## config.mk

```make
export PLATFORM = ihp-sg13g2
export DESIGN_NAME = traffic_phase_arbiter
export DESIGN_NICKNAME = d
export VERILOG_FILES = /design/src/rtl/traffic_phase_arbiter.sv
export SDC_FILE = /design/constraint.sdc
export NUM_CORES = 1
export LEC_CHECK = 0
export BUFFER_PORTS_ARGS = -buffer_cell sg13g2_buf_2
export CAP_MARGIN = 5
export CORE_MARGIN = 30
export CORE_UTILIZATION = 25
export CTS_BUF_LIST = sg13g2_buf_4
export CTS_CLUSTER_DIAMETER = 150
export DETAILED_ROUTE_END_ITERATION = 8
export SYNTH_ARGS = -nofsm -noshare
export SYNTH_HDL_FRONTEND = slang
export SYNTH_SLANG_ARGS = --single-unit
```

## constraint.sdc

```tcl
create_clock -name clk -period 1.1 [get_ports clk]
set_input_delay 0.11 -clock clk [delete_from_list [all_inputs] [get_ports clk]]
set_output_delay 0.11 -clock clk [all_outputs]
set_load 0.1 [all_outputs]
```

## src/rtl/traffic_phase_arbiter.sv

```systemverilog
`default_nettype none
// +----------------------------------------------------------------------------+
// | Module      : traffic_phase_arbiter                                        |
// | Description : Four-approach intersection controller with a pedestrian      |
// |               walk phase. Round-robin selection among vehicle demands,     |
// |               actuated green (gap-out / max-out), fixed yellow, all-red    |
// |               clearance and a walk interval served from a latched button.  |
// | Ports       : clk      - clock, rising edge                                |
// |               rst      - synchronous active-high reset                     |
// |               veh_req  - level vehicle demand, bit0 N / 1 S / 2 E / 3 W    |
// |               ped_btn  - pedestrian button, any high cycle is a press      |
// |               north/south/east/west - light, 100 red/010 yellow/001 green  |
// |               walk     - pedestrian walk indication                        |
// |               phase    - approach holding (or last holding) green          |
// | Revision    : 1.0 - initial release                                        |
// +----------------------------------------------------------------------------+
module traffic_phase_arbiter #(
    parameter int GREEN_MIN = 8,
    parameter int GREEN_MAX = 32,
    parameter int YELLOW_T  = 4,
    parameter int ALLRED_T  = 2,
    parameter int WALK_T    = 10
) (
    input  logic       clk,
    input  logic       rst,
    input  logic [3:0] veh_req,
    input  logic       ped_btn,
    output logic [2:0] north,
    output logic [2:0] south,
    output logic [2:0] east,
    output logic [2:0] west,
    output logic       walk,
    output logic [1:0] phase
);

    localparam logic [7:0] C_GREEN_MIN = 8'(GREEN_MIN);
    localparam logic [7:0] C_GREEN_MAX = 8'(GREEN_MAX);
    localparam logic [7:0] C_YELLOW_T  = 8'(YELLOW_T);
    localparam logic [7:0] C_ALLRED_T  = 8'(ALLRED_T);
    localparam logic [7:0] C_WALK_T    = 8'(WALK_T);

    localparam logic [2:0] C_RED = 3'b100;
    localparam logic [2:0] C_YEL = 3'b010;
    localparam logic [2:0] C_GRN = 3'b001;

    typedef enum logic [1:0] {
        ST_ALL_RED = 2'd0,
        ST_GREEN   = 2'd1,
        ST_YELLOW  = 2'd2,
        ST_WALK    = 2'd3
    } state_t;

    state_t     state_q, state_d;
    logic [7:0] timer_q, timer_d;
    logic [7:0] elapsed_q, elapsed_d;
    logic [1:0] phase_q, phase_d;
    logic       ped_pending_q, ped_pending_d;

    logic       w_rr_found;
    logic [1:0] w_rr_idx;
    logic [3:0] w_phase_mask;
    logic       w_compete;
    logic       w_green_exit;

    // Round-robin search: the approach after the current phase has highest
    // priority and the current phase itself is considered last.
    always_comb begin
        w_rr_found = 1'b0;
        w_rr_idx   = phase_q;
        for (int i = 1; i <= 4; i++) begin
            if (!w_rr_found && veh_req[phase_q + 2'(i)]) begin
                w_rr_found = 1'b1;
                w_rr_idx   = phase_q + 2'(i);
            end
        end
    end

    assign w_phase_mask = 4'b0001 << phase_q;
    assign w_compete    = ped_pending_q | (|(veh_req & ~w_phase_mask));
    // elapsed_q is 1 in the first green cycle, so the comparisons below
    // give exactly GREEN_MIN / GREEN_MAX green cycles before yellow.
    assign w_green_exit = w_compete &
                          (((elapsed_q >= C_GREEN_MIN) & ~veh_req[phase_q]) |
                           (elapsed_q >= C_GREEN_MAX));

    always_comb begin
        state_d       = state_q;
        timer_d       = timer_q;
        elapsed_d     = elapsed_q;
        phase_d       = phase_q;
        // Presses are latched everywhere except during the walk interval.
        ped_pending_d = ped_pending_q | (ped_btn & (state_q != ST_WALK));

        case (state_q)
            ST_ALL_RED: begin
                if (timer_q > 8'd1) begin
                    timer_d = timer_q - 8'd1;
                end else if (ped_pending_q) begin
                    // A press arriving on this very cycle stays pending and
                    // is served at the following clearance expiry.
                    state_d       = ST_WALK;
                    timer_d       = C_WALK_T;
                    ped_pending_d = ped_btn;
                end else if (w_rr_found) begin
                    state_d   = ST_GREEN;
                    phase_d   = w_rr_idx;
                    elapsed_d = 8'd1;
                end
                // With no demand the timer stays at 1 so every cycle is an
                // evaluation point.
            end
            ST_GREEN: begin
                if (w_green_exit) begin
                    state_d   = ST_YELLOW;
                    timer_d   = C_YELLOW_T;
                    elapsed_d = 8'd0;
                end else if (elapsed_q != 8'hFF) begin
                    elapsed_d = elapsed_q + 8'd1;
                end
            end
            ST_YELLOW: begin
                if (timer_q > 8'd1) begin
                    timer_d = timer_q - 8'd1;
                end else begin
                    state_d = ST_ALL_RED;
                    timer_d = C_ALLRED_T;
                end
            end
            ST_WALK: begin
                if (timer_q > 8'd1) begin
                    timer_d = timer_q - 8'd1;
                end else begin
                    state_d = ST_ALL_RED;
                    timer_d = C_ALLRED_T;
                end
            end
            default: begin
                state_d = ST_ALL_RED;
                timer_d = C_ALLRED_T;
            end
        endcase
    end

    function automatic logic [2:0] f_light(input state_t st, input logic [1:0] ph,
                                           input logic [1:0] me);
        if (ph == me && st == ST_GREEN)  return C_GRN;
        if (ph == me && st == ST_YELLOW) return C_YEL;
        return C_RED;
    endfunction

    // Light outputs are registered from the next-state values so they line
    // up with state_q in the same cycle.
    always_ff @(posedge clk) begin
        if (rst) begin
            state_q       <= ST_ALL_RED;
            timer_q       <= C_ALLRED_T;
            elapsed_q     <= 8'd0;
            phase_q       <= 2'd3;
            ped_pending_q <= 1'b0;
            north         <= C_RED;
            south         <= C_RED;
            east          <= C_RED;
            west          <= C_RED;
            walk          <= 1'b0;
        end else begin
            state_q       <= state_d;
            timer_q       <= timer_d;
            elapsed_q     <= elapsed_d;
            phase_q       <= phase_d;
            ped_pending_q <= ped_pending_d;
            north         <= f_light(state_d, phase_d, 2'd0);
            south         <= f_light(state_d, phase_d, 2'd1);
            east          <= f_light(state_d, phase_d, 2'd2);
            west          <= f_light(state_d, phase_d, 2'd3);
            walk          <= (state_d == ST_WALK);
        end
    end

    assign phase = phase_q;

endmodule
`default_nettype wire

```

==> summary.md, run 1 <==
| Metric | Value |
|---|---|
| Status | `complete, but fails checks` |
| Failing checks | `negative setup slack` |
| Fin crit period | `1.313 ns` |
| Combinational Power Share | `0.483` |
| Top post-synthesis cells by count | `dfrbpq_1 (34), o21ai_1 (27), nor3_1 (20)` |
| LEAKAGE | `599.8 nW` |
| Largest net degree at the start of global routing | `9` |
| Share of Yosys cell area claimed by the top area cell type | `0.4513` |
| Area contributors post-synth | `dfrbpq_1 (45%), o21ai_1 (6.6%), nor3_1 (4.9%)` |
| Seq pwr share | `0.396` |
| Clk pin slew, worst setup/hold paths | `around 0.040 ns` |
| Routability cong. | `about 0.49` |
| Die Y | `181.5 microns` |
| CP delay by family, top | `simple AND/OR/NAND/NOR gates` |
| PnR worst setup slack | `-0.2128 ns` |
| F_max | `761.8 MHz` |
| Worst Setup End Kind | `flop` |
| Starting Density | `0.2522` |
| Fin Clk Skew | `0.004701 ns` |
| DIE AREA | `32940 sq um` |
| Hold-fix buffers, CTS | `0` |
| Cell Rows | `32` |
| Pwr dens | `between 900 and 1000 nW/um^2` |
| Cell Area, Synth | `about 3700 sq um` |
| TritonCTS clock tree | `done` |
| Pre-CTS WS | `-0.1971 ns` |
| Num ports | `22` |
| WP data arrival | `1.38 ns` |
| Slew Limit Fails | `0` |
| Final setup fails | `32` |
| Share of layout cells above drive strength 1 | `0.2611` |
| Worst Path Required | `1.16 ns` |
| Synth Register Bits | `34` |
| Ant. Diodes | `0` |
| Layout Nets | `409` |
| Total track usage | `0.03635` |
| Antenna-violating nets left | `0` |
| H-Tree Depth | `3` |
| Well Taps | `0` |
| CP Cell Sequence | `buf_8 -> mux4_1 -> nor4_2 -> xnor2_1 -> buf_2 -> nor4_1` |
| YS warnings | `1` |
| Post-Syn Area per Cell | `15.31 sq um` |
| Buffers and inverters on the worst path | `2` |
| Root Driver | `buf_4` |
| Startpoint Class | `flop` |
| Routed WL | `8.955 mm` |
| Worst Hold Class | `input pin to flop` |
| Max-fanout violation count | `0` |
| Slew HR | `0.9116` |
| Vias in the first global route | `2265` |
| Final core utilization | `0.3655` |
| Hold Fails Final Rpt | `0` |
| # DRC | `0` |
| Fin Hold WS | `0.05461 ns` |
| Slew at the pin closest to its max-slew limit | `about 0.22 ns` |
| Internal power | `0.003402 W` |
| Unrepaired setup endpoints after global routing | `yes` |
| Clk pwr share | `0.121` |
| Detailed placement HPWL | `6.854 mm` |
| Wire per inst | `about 22 microns` |
| Synth area leader | `dfrbpq_1` |
| Overflow after GRT | `0` |
| Max stage delay on crit path | `0.23 ns` |
| Die width | `181.5 microns` |
| CP max-delay cell | `dfrbpq_2` |
| Vias per cell | `5.579` |
| Final period util | `1.193` |
| Layout area overhead | `44.89%` |
| WS Path Type | `flop to flop` |
| Maximum vdd ir drop | `13250 uV` |
| First-pass GRT wire length | `13.99 mm` |
| Clk buf depth | `2` |
| Net Sw Frac | `0.3540` |
| I/O Buffers | `21` |
| Final non-filler cell total | `roughly 410` |
| Clock latency on the worst-skew pair | `0.23 ns` |
| Post-Syn Instances | `241` |
| Max Cap Violations | `0` |
| Final Instance Area | `5347 sq um` |
| Worst-path maximum fanout | `7` |
| NetSw | `0.001864 W` |
| CORE AREA | `14630 sq um` |
| Netlist cell types | `36` |
| Num CTS Buffers | `9` |
| Most frequent cell after synthesis | `dfrbpq_1` |
| Sink Count | `34` |
| Placed Area | `4828 sq um` |
| Placed Instances | `374` |
| Register area share after synthesis | `0.4513` |
| Ys flop type | `dfrbpq_1` |
| Initial antenna violation count | `0` |
| Vias | `between 2000 and 2500` |
| 1st-iter DRT viols | `136` |
| Pre-antenna DRT Iters | `4` |
## final cells by class
class / instances / area (sq um)
clock buffers: 9 / 130.6
multi-input cells: 188 / 2052
flip-flops and latches: 34 / 1675
clock inverters: 6 / 32.66
repair buffers: 126 / 1161
inverters: 9 / 48.99
fillers: 975 / 9284
tie cells: 34 / 246.8
## layer usage
layer,track usage,vias to the layer above,wire (microns)
Metal1,-,1190,-
Metal2,0.09367,996,4983
Metal3,0.05559,74,3684
Metal4,0.0003997,5,267
Metal5,0,-,20
## layout by cell type, fill, tap and decap left out, drive strengths merged
master,netlist,layout
nand3,10,10
dfrbpq,34,34
o21ai,27,27
buf,9,135
tiehi,1,34
a221oi,4,4
a21o,3,3
nand2,17,17
or3,1,1
mux4,1,1
xor2,1,1
nand4,4,4
or4,4,4
nand2b,14,14
inv,9,15
nand3b,6,6
xnor2,1,1
and3,3,3
nor2,18,18
nor2b,9,9
and2,5,5
nor3,21,21
and4,2,2
nor4,11,11
mux2,2,2
a21oi,14,14
or2,6,6
a22oi,4,4
## cell families after synthesis
logic type,count (synthesis),synth area share
multiplexers,3,0.02016
other,1,0.001967
XOR/XNOR,2,0.007867
AO/OA/AOI/OAI,52,0.1386
AND/OR/NAND/NOR,131,0.3427
buffers and inverters,18,0.03737
flip-flops,34,0.4513
## timing repair
action                     CTS  global route
cloned                       0             0
setup buffers               15             4
setup endpoints to repair   32            33
pin swaps                   25            17
gates resized for setup     24            17
## stage by stage
step	setup TNS (ns)	power, W
2_1_floorplan	-4.141	0.003435
3_3_place_gp	-2.907	0.004241
3_5_place_dp	-3.739	0.004267
4_1_cts	-3.219	0.005153
5_1_grt	-6.280	0.005556
6_report	-3.750	0.005266
## power by group through the flow
stage | sequential (W) | combinational, W | clock [W]
finish | 0.00208 | 0.00254 | 0.000638
global route | 0.00210 | 0.00274 | 0.000720
CTS | 0.00208 | 0.00240 | 0.000670
detailed placement | 0.00210 | 0.00217 | 0
global placement | 0.00209 | 0.00215 | 0
floorplan | 0.00239 | 0.00105 | 0
## final timing paths
kind | end | slack, ns | from | cells after the start
min | timer_q[3]$_SDFFE_PP0P_ | 0.05 | rst | 2
max | south[0]$_SDFF_PP0_ | -0.21 | phase[0]$_SDFF_PP1_ | 6
min reg2reg | elapsed_q[2]$_SDFFE_PP0P_ | 0.35 | elapsed_q[2]$_SDFFE_PP0P_ | 2
max reg2reg | south[0]$_SDFF_PP0_ | -0.21 | phase[0]$_SDFF_PP1_ | 6
## sequential cells by signal, indices dropped and copies added, names as in the netlist
| signal | cells |
|---|---|
| east | 3 |
| elapsed_q | 8 |
| phase | 2 |
| ped_pending_q | 1 |
| south | 3 |
| state_q | 2 |
| timer_q | 8 |
| walk | 1 |
| north | 3 |
| west | 3 |
Power figures use the tool's default switching activity.
==> run 2, diff against run 1 <==
Settings changed: GPL_TIMING_DRIVEN set to 1, SKIP_CTS_REPAIR_TIMING set to 1.
==> run 2 against run 1 <==
Compared with the run above:
- the run still ends with negative setup slack unresolved
- first-iteration DRC count fell by 2.9%
- via count fell by 1.8%
- wire length fell by 0.68%
- sequential share of layout area rose by 0.49 points
- largest power group unchanged
- non-clock buffer count fell by 4
- final area fell by 1.4%
- total power fell by 1.6%
- worst setup slack improved by 0.026 ns
- clock power barely moved
- worst hold slack barely moved
- register-to-register slack improved by 0.03 ns
- count of clock-buffer cells in the layout did not move
==> summary.md, run 2 (same netlist as run 1, synthesis figures left out) <==
| Metric | Value |
|---|---|
| Status | `complete, but fails checks (unchanged)` |
| Failing checks | `negative setup slack (unchanged)` |
| Internal power | `0.003338 W (was 0.003402 W)` |
| NetSw | `0.001845 W (was 0.001864 W)` |
| Startpoint Class | `flop (unchanged)` |
| Fillers | `974 (was 975)` |
| Most frequent cells in the layout | `buf_1 (71), buf_2 (41), tiehi (34), dfrbpq_1 (28), o21ai_1 (27) (was buf_1 (68), buf_2 (47), tiehi (34), dfrbpq_1 (29), o21ai_1 (27))` |
| I/O Buffers | `21 (unchanged)` |
| Final core utilization | `0.3602 (was 0.3655)` |
| Clock latency on the worst-skew pair | `0.23 ns (about the same)` |
| H-Tree Depth | `3 (unchanged)` |
| LEAKAGE | `604.5 nW (was 599.8 nW)` |
| Layout area overhead | `42.82% (was 44.89%)` |
| Overflow after GRT | `0 (unchanged)` |
| Max stage delay on crit path | `0.21 ns (was 0.23 ns)` |
| Fin Hold WS | `0.05498 ns (was 0.05461 ns)` |
| DIE AREA | `32940 sq um (unchanged)` |
| Total track usage | `0.03482 (was 0.03635)` |
| Slew HR | `0.9116 (about the same)` |
| Slew at the pin closest to its max-slew limit | `0.2216 ns (about the same)` |
| HP Start | `rst (unchanged)` |
| Ant. Diodes | `0 (unchanged)` |
| Vias per cell | `5.532 (was 5.579)` |
| CORE AREA | `14630 sq um (unchanged)` |
| Num ports | `22 (unchanged)` |
| Net Sw Frac | `0.3560 (was 0.3540)` |
| Share of layout cells above drive strength 1 | `0.2413 (was 0.2611)` |
| Antenna-violating nets left | `0 (unchanged)` |
| Hold Path Stages | `2 (unchanged)` |
| Initial antenna violation count | `0 (unchanged)` |
| Combinational Power Share | `0.475 (was 0.483)` |
| Slew Limit Fails | `0 (unchanged)` |
| Final non-filler cell total | `402 (was 406)` |
| CP max-delay cell | `dfrbpq_2 (unchanged)` |
| Hold Fails Final Rpt | `0 (unchanged)` |
| Commonest non-fill, non-tap cell in the layout | `buf_1 (unchanged)` |
| Largest net degree at the start of global routing | `9 (unchanged)` |
| R2R depth | `7 (was 6)` |
| Starting Density | `0.2522 (unchanged)` |
| Sink Count | `34 (unchanged)` |
| Max-fanout violation count | `0 (unchanged)` |
| Final setup fails | `32 (unchanged)` |
| Fin crit period | `1.287 ns (was 1.313 ns)` |
| Worst Setup End Kind | `flop (unchanged)` |
| Placed Instances | `374 (unchanged)` |
| Metal2 wire length | `4.949 mm (was 4.983 mm)` |
| PnR worst setup slack | `-0.1867 ns (was -0.2128 ns)` |
| First-pass GRT wire length | `13.38 mm (was 13.99 mm)` |
| Root Driver | `buf_4 (unchanged)` |
| Vias | `2224 (was 2265)` |
| Well Taps | `0 (unchanged)` |
| Clk pwr share | `0.124 (was 0.121)` |
| FF-to-FF setup slack | `-0.19 ns (was -0.21 ns)` |
| Worst-path maximum fanout | `7 (unchanged)` |
| Routed WL | `8.894 mm (was 8.955 mm)` |
| Pwr dens | `983.5 nW/um^2 (was 984.9 nW/um^2)` |
| Metal3 WL | `3.712 mm (was 3.684 mm)` |
| Final period util | `1.170 (was 1.193)` |
| TNS Setup | `-3.587 ns (was -3.750 ns)` |
| Top flop regs | `elapsed_q (8), timer_q (8) (unchanged)` |
| Pre-antenna DRT Iters | `4 (unchanged)` |
| Cell Rows | `32 (unchanged)` |
| Vias in the first global route | `2193 (was 2265)` |
| Wire per inst | `22.12 microns (was 22.06 microns)` |
| F_max | `777.2 MHz (was 761.8 MHz)` |
| Hold path endpoint | `timer_q[3]$_SDFFE_PP0P_ (unchanged)` |
| R2r startpoint | `phase[0]$_SDFF_PP1_ (unchanged)` |
| Routability cong. | `0.4897 (unchanged)` |
| Clk pin slew, worst setup/hold paths | `0.04 ns (about the same)` |
| WP data arrival | `1.36 ns (was 1.38 ns)` |
| Maximum vdd ir drop | `14390 uV (was 13250 uV)` |
| Worst Hold Class | `input pin to flop (unchanged)` |
| Unrepaired setup endpoints after global routing | `yes (unchanged)` |
| Die Y | `181.5 microns (unchanged)` |
| Metal4 routed WL | `233 microns (was 267 microns)` |
| Max Cap Violations | `0 (unchanged)` |
| Layout Nets | `405 (was 409)` |
| Seq pwr share | `0.401 (was 0.396)` |
| Fin Clk Skew | `0.004859 ns (was 0.004701 ns)` |
| Clk buf depth | `2 (unchanged)` |
| Num CTS Buffers | `9 (unchanged)` |
| 1st-iter DRT viols | `132 (was 136)` |
| Worst Path Required | `1.17 ns (was 1.16 ns)` |
| Reg area | `1677 sq um (was 1675 sq um)` |
| CP Cell Sequence | `buf_1 -> mux2_1 -> o21ai_1 -> or2_1 -> a21o_1 -> buf_8 -> nor4_1 (was buf_8 -> mux4_1 -> nor4_2 -> xnor2_1 -> buf_2 -> nor4_1)` |
| Buffers and inverters on the worst path | `2 (unchanged)` |
| CP delay by family, top | `simple AND/OR/NAND/NOR gates (unchanged)` |
| TritonCTS clock tree | `done (unchanged)` |
| Top layer used by detailed routing | `Metal4 (was Metal5)` |
| WS Path Type | `flop to flop (unchanged)` |
| # DRC | `0 (unchanged)` |
| Pre-CTS WS | `-0.1971 ns (unchanged)` |
| Die width | `181.5 microns (unchanged)` |
| Detailed placement HPWL | `6.854 mm (unchanged)` |
| Reg-to-Reg End | `south[0]$_SDFF_PP0_ (unchanged)` |
| Area of the multi-input gates | `2039 sq um (was 2052 sq um)` |
==> run 2: cell count changes in the layout (fill, tap and decap cells not counted), sizes merged <==
| cell | delta |
|---|---|
| buf | -4 |
==> run 2: worst max-delay path by stage <==
stage	endpoint	depth (start not counted)	slack, ns	from
5_1_grt	east[2]$_SDFF_PP1_	6	-0.25	timer_q[7]$_SDFFE_PP0P_
3_3_place_gp	west[0]$_SDFF_PP0_	6	-0.16	timer_q[2]$_SDFFE_PP0P_
6_report	south[0]$_SDFF_PP0_	7	-0.19	phase[0]$_SDFF_PP1_
4_1_cts	west[0]$_SDFF_PP0_	6	-0.27	timer_q[2]$_SDFFE_PP0P_
2_1_floorplan	south[0]$_SDFF_PP0_	5	-0.21	phase[0]$_SDFF_PP1_
3_5_place_dp	west[0]$_SDFF_PP0_	6	-0.20	timer_q[2]$_SDFFE_PP0P_
==> run 2: power by group through the flow <==
stage          Combinational, W  Clock (W)  Sequential [W]
3_3_place_gp            0.00215          0         0.00209
3_5_place_dp            0.00217          0         0.00210
5_1_grt                 0.00264   0.000719         0.00210
4_1_cts                 0.00218   0.000670         0.00208
2_1_floorplan           0.00105          0         0.00239
6_report                0.00246   0.000641         0.00208
==> run 2: routing by layer <==
metal,vias up,global-route usage
Metal5,-,0
Metal4,0,0.0003997
Metal3,52,0.05476
Metal2,988,0.08781
Metal1,1184,-
==> run 2: layout make-up <==
class	count	area share
tie cells	34	0.04682
flip-flops and latches	34	0.3181
multi-input cells	188	0.3869
repair buffers	122	0.2079
inverters	9	0.009294
clock buffers	9	0.02478
clock inverters	6	0.006196
==> run 2: per-stage QoR <==
step,power [W],cell area (sq um)
3_3_place_gp,0.004241,4828
5_1_grt,0.005459,5271
6_report,0.005184,5271
3_5_place_dp,0.004267,4828
4_1_cts,0.004933,4991
2_1_floorplan,0.003435,4010
==> run 3, diff against run 2 <==
Settings changed: BUFFER_PORTS_ARGS -buffer_cell sg13g2_buf_2 to not set, CELL_PAD_IN_SITES_DETAIL_PLACEMENT set to 1, CELL_PAD_IN_SITES_GLOBAL_PLACEMENT set to 1, DONT_BUFFER_PORTS set to 1, PLACE_DENSITY_LB_ADDON set to 0.1, TNS_END_PERCENT set to 1.
==> run 3 against run 2 <==
Compared with the run above:
- the flow still finishes with violations (negative setup slack)
- worst hold slack worse by 0.045 ns
- register-to-register slack got worse by 0.02 ns
- total power shrank 0.53%
- worst setup slack worse by 0.018 ns
- wire length rose by 6.4%
- core utilization shrank 1.5 points
- final area shrank 4.1%
- largest cell class unchanged
==> summary.md, run 3 (same netlist as run 1, synthesis figures left out) <==
| Metric | Value |
|---|---|
| Maximum vdd ir drop | `7102 uV (was 14390 uV)` |
| Max Cap Violations | `0 (unchanged)` |
| Starting Density | `0.2522 (unchanged)` |
| Vias | `2105 (was 2224)` |
| Detailed placement HPWL | `7.203 mm (was 6.854 mm)` |
| Die width | `181.5 microns (unchanged)` |
| Status | `complete, but fails checks (unchanged)` |
| Slew at the pin closest to its max-slew limit | `0.4463 ns (was 0.2216 ns)` |
| CP delay by family, top | `simple AND/OR/NAND/NOR gates (unchanged)` |
| Hold Fails Final Rpt | `0 (unchanged)` |
| I/O Buffers | `0 (was 21)` |
| HP Start | `rst (unchanged)` |
| Antenna-violating nets left | `0 (unchanged)` |
| Initial antenna violation count | `0 (unchanged)` |
| Layout area overhead | `36.97% (was 42.82%)` |
| Clk buf depth | `2 (unchanged)` |
| # DRC | `0 (unchanged)` |
| First-pass GRT wire length | `14.54 mm (was 13.38 mm)` |
| F_max | `766.8 MHz (was 777.2 MHz)` |
| Post-layout total power | `0.005156 W (was 0.005184 W)` |
| Most frequent cells in the layout | `buf_1 (71), tiehi (34), dfrbpq_1 (31), o21ai_1 (27), buf_2 (19) (was buf_1 (71), buf_2 (41), tiehi (34), dfrbpq_1 (28), o21ai_1 (27))` |
| Routed WL | `9.461 mm (was 8.894 mm)` |
| Hold Path Stages | `2 (unchanged)` |
| H-Tree Depth | `3 (unchanged)` |
| Hold path endpoint | `east[2]$_SDFF_PP1_ (was timer_q[3]$_SDFFE_PP0P_)` |
| Die Y | `181.5 microns (unchanged)` |
| Cell Rows | `32 (unchanged)` |
| Vias per cell | `5.525 (was 5.532)` |
| Area of the multi-input gates | `2010 sq um (was 2039 sq um)` |
| Max stage delay on crit path | `0.26 ns (was 0.21 ns)` |
| WS Path Type | `flop to flop (unchanged)` |
| Max-fanout violation count | `0 (unchanged)` |
| Fillers | `1082 (was 974)` |
| Clk pin slew, worst setup/hold paths | `0.05 ns (was 0.04 ns)` |
| DIE AREA | `32940 sq um (unchanged)` |
| R2r startpoint | `timer_q[2]$_SDFFE_PP0P_ (was phase[0]$_SDFF_PP1_)` |
| Routability cong. | `0.4740 (was 0.4897)` |
| Share of layout cells above drive strength 1 | `0.1811 (was 0.2413)` |
| Slew HR | `0.8220 (was 0.9116)` |
| Total track usage | `0.03951 (was 0.03482)` |
| Sink Count | `34 (unchanged)` |
| Pwr dens | `1020 nW/um^2 (was 983.5 nW/um^2)` |
| Final non-filler cell total | `381 (was 402)` |
| CP Cell Sequence | `or4_2 -> nor4_1 -> buf_2 -> nor2_1 -> buf_1 -> nor4_1 (was buf_1 -> mux2_1 -> o21ai_1 -> or2_1 -> a21o_1 -> buf_8 -> nor4_1)` |
| Final setup fails | `32 (unchanged)` |
| Worst Setup End Kind | `flop (unchanged)` |
| Num ports | `22 (unchanged)` |
| Final period util | `1.186 (was 1.170)` |
| Placed Area | `4678 sq um (was 4828 sq um)` |
| Reg area | `1671 sq um (was 1677 sq um)` |
| Num CTS Buffers | `9 (unchanged)` |
| LEAKAGE | `586.1 nW (was 604.5 nW)` |
| CORE AREA | `14630 sq um (unchanged)` |
| Clock latency on the worst-skew pair | `0.24 ns (was 0.23 ns)` |
| Top flop regs | `elapsed_q (8), timer_q (8) (unchanged)` |
| R2R depth | `6 (was 7)` |
| Failing checks | `negative setup slack (unchanged)` |
| Slew Limit Fails | `0 (unchanged)` |
| PnR worst setup slack | `-0.2042 ns (was -0.1867 ns)` |
| Pre-antenna DRT Iters | `4 (unchanged)` |
| Unrepaired setup endpoints after global routing | `yes (unchanged)` |
| CP max-delay cell | `or4_2 (was dfrbpq_2)` |
| Buffers and inverters on the worst path | `2 (unchanged)` |
| Ant. Diodes | `0 (unchanged)` |
| Overflow after GRT | `0 (unchanged)` |
| Fin Clk Skew | `0.009607 ns (was 0.004859 ns)` |
| WP data arrival | `1.39 ns (was 1.36 ns)` |
| Final Instance Area | `5055 sq um (was 5271 sq um)` |
| TritonCTS clock tree | `done (unchanged)` |
| Reg-to-Reg End | `north[0]$_SDFF_PP0_ (was south[0]$_SDFF_PP0_)` |
| 1st-iter DRT viols | `71 (was 132)` |
| Largest net degree at the start of global routing | `21 (was 9)` |
| Placed Instances | `361 (was 374)` |
| Well Taps | `0 (unchanged)` |
| Most frequent CP cell | `nor4_1` |
| Fin crit period | `1.304 ns (was 1.287 ns)` |
| Root Driver | `buf_4 (unchanged)` |
| Wire per inst | `24.83 microns (was 22.12 microns)` |
| Layout Nets | `384 (was 405)` |
| Worst Hold Class | `input pin to flop (unchanged)` |
| Worst-path maximum fanout | `4 (was 7)` |
| Startpoint Class | `flop (unchanged)` |
| FF-to-FF setup slack | `-0.20 ns (was -0.19 ns)` |
| Vias in the first global route | `2286 (was 2193)` |
| Worst Path Required | `1.19 ns (was 1.17 ns)` |
| Commonest non-fill, non-tap cell in the layout | `buf_1 (unchanged)` |
-- run 3: power by group --
| part | total, W | internal (W) | switching [W] |
|---|---|---|---|
| combinational | 0.00219 | 0.00101 | 0.00118 |
| sequential | 0.00231 | 0.00198 | 0.000332 |
| clock | 0.000653 | 0.000316 | 0.000337 |
| total | 0.00516 | 0.00331 | 0.00185 |
-- run 3: how the worst max path moves through the flow --
stage | startpoint | endpoint | slack, ns | cells past startpoint
global placement | timer_q[3]$_SDFFE_PP0P_ | west[0]$_SDFF_PP0_ | -0.23 | 6
detailed placement | timer_q[3]$_SDFFE_PP0P_ | west[0]$_SDFF_PP0_ | -0.26 | 6
floorplan | phase[0]$_SDFF_PP1_ | south[0]$_SDFF_PP0_ | -0.21 | 5
global route | timer_q[3]$_SDFFE_PP0P_ | north[0]$_SDFF_PP0_ | -0.28 | 6
CTS | timer_q[3]$_SDFFE_PP0P_ | west[0]$_SDFF_PP0_ | -0.28 | 6
finish | timer_q[2]$_SDFFE_PP0P_ | north[0]$_SDFF_PP0_ | -0.20 | 6
-- run 3: area by class of cell --
class                           instances  share of cell area
Multi-Input combinational cell        188              0.3977
Inverter                                9            0.009691
Tie cell                               34             0.04882
Clock buffer                            9             0.02584
Timing Repair Buffer                  101              0.1809
Sequential cell                        34              0.3306
Clock inverter                          6            0.006461
-- run 3: per-layer routing --
| metal | track usage | part of all wire | wire length (microns) |
|---|---|---|---|
| Metal2 | 0.09274 | 0.52 | 4920 |
| Metal3 | 0.06785 | 0.47 | 4412 |
| Metal4 | 0 | 0.014 | 128 |
| Metal5 | 0 | 0 | 0 |
-- run 3: through the flow --
stage	hold slack, ns	setup TNS (ns)	utilization	setup WS, ns
after global routing	0.0005162	-5.929	0.3455	-0.2800
after global placement	0.1926	-3.577	0.3197	-0.2349
after CTS	-0.07257	-4.665	0.3309	-0.2825
after detailed placement	0.1902	-3.999	0.3197	-0.2646
final	0.009556	-3.082	0.3455	-0.2042
after floorplan	0.2276	-4.576	-	-0.2117
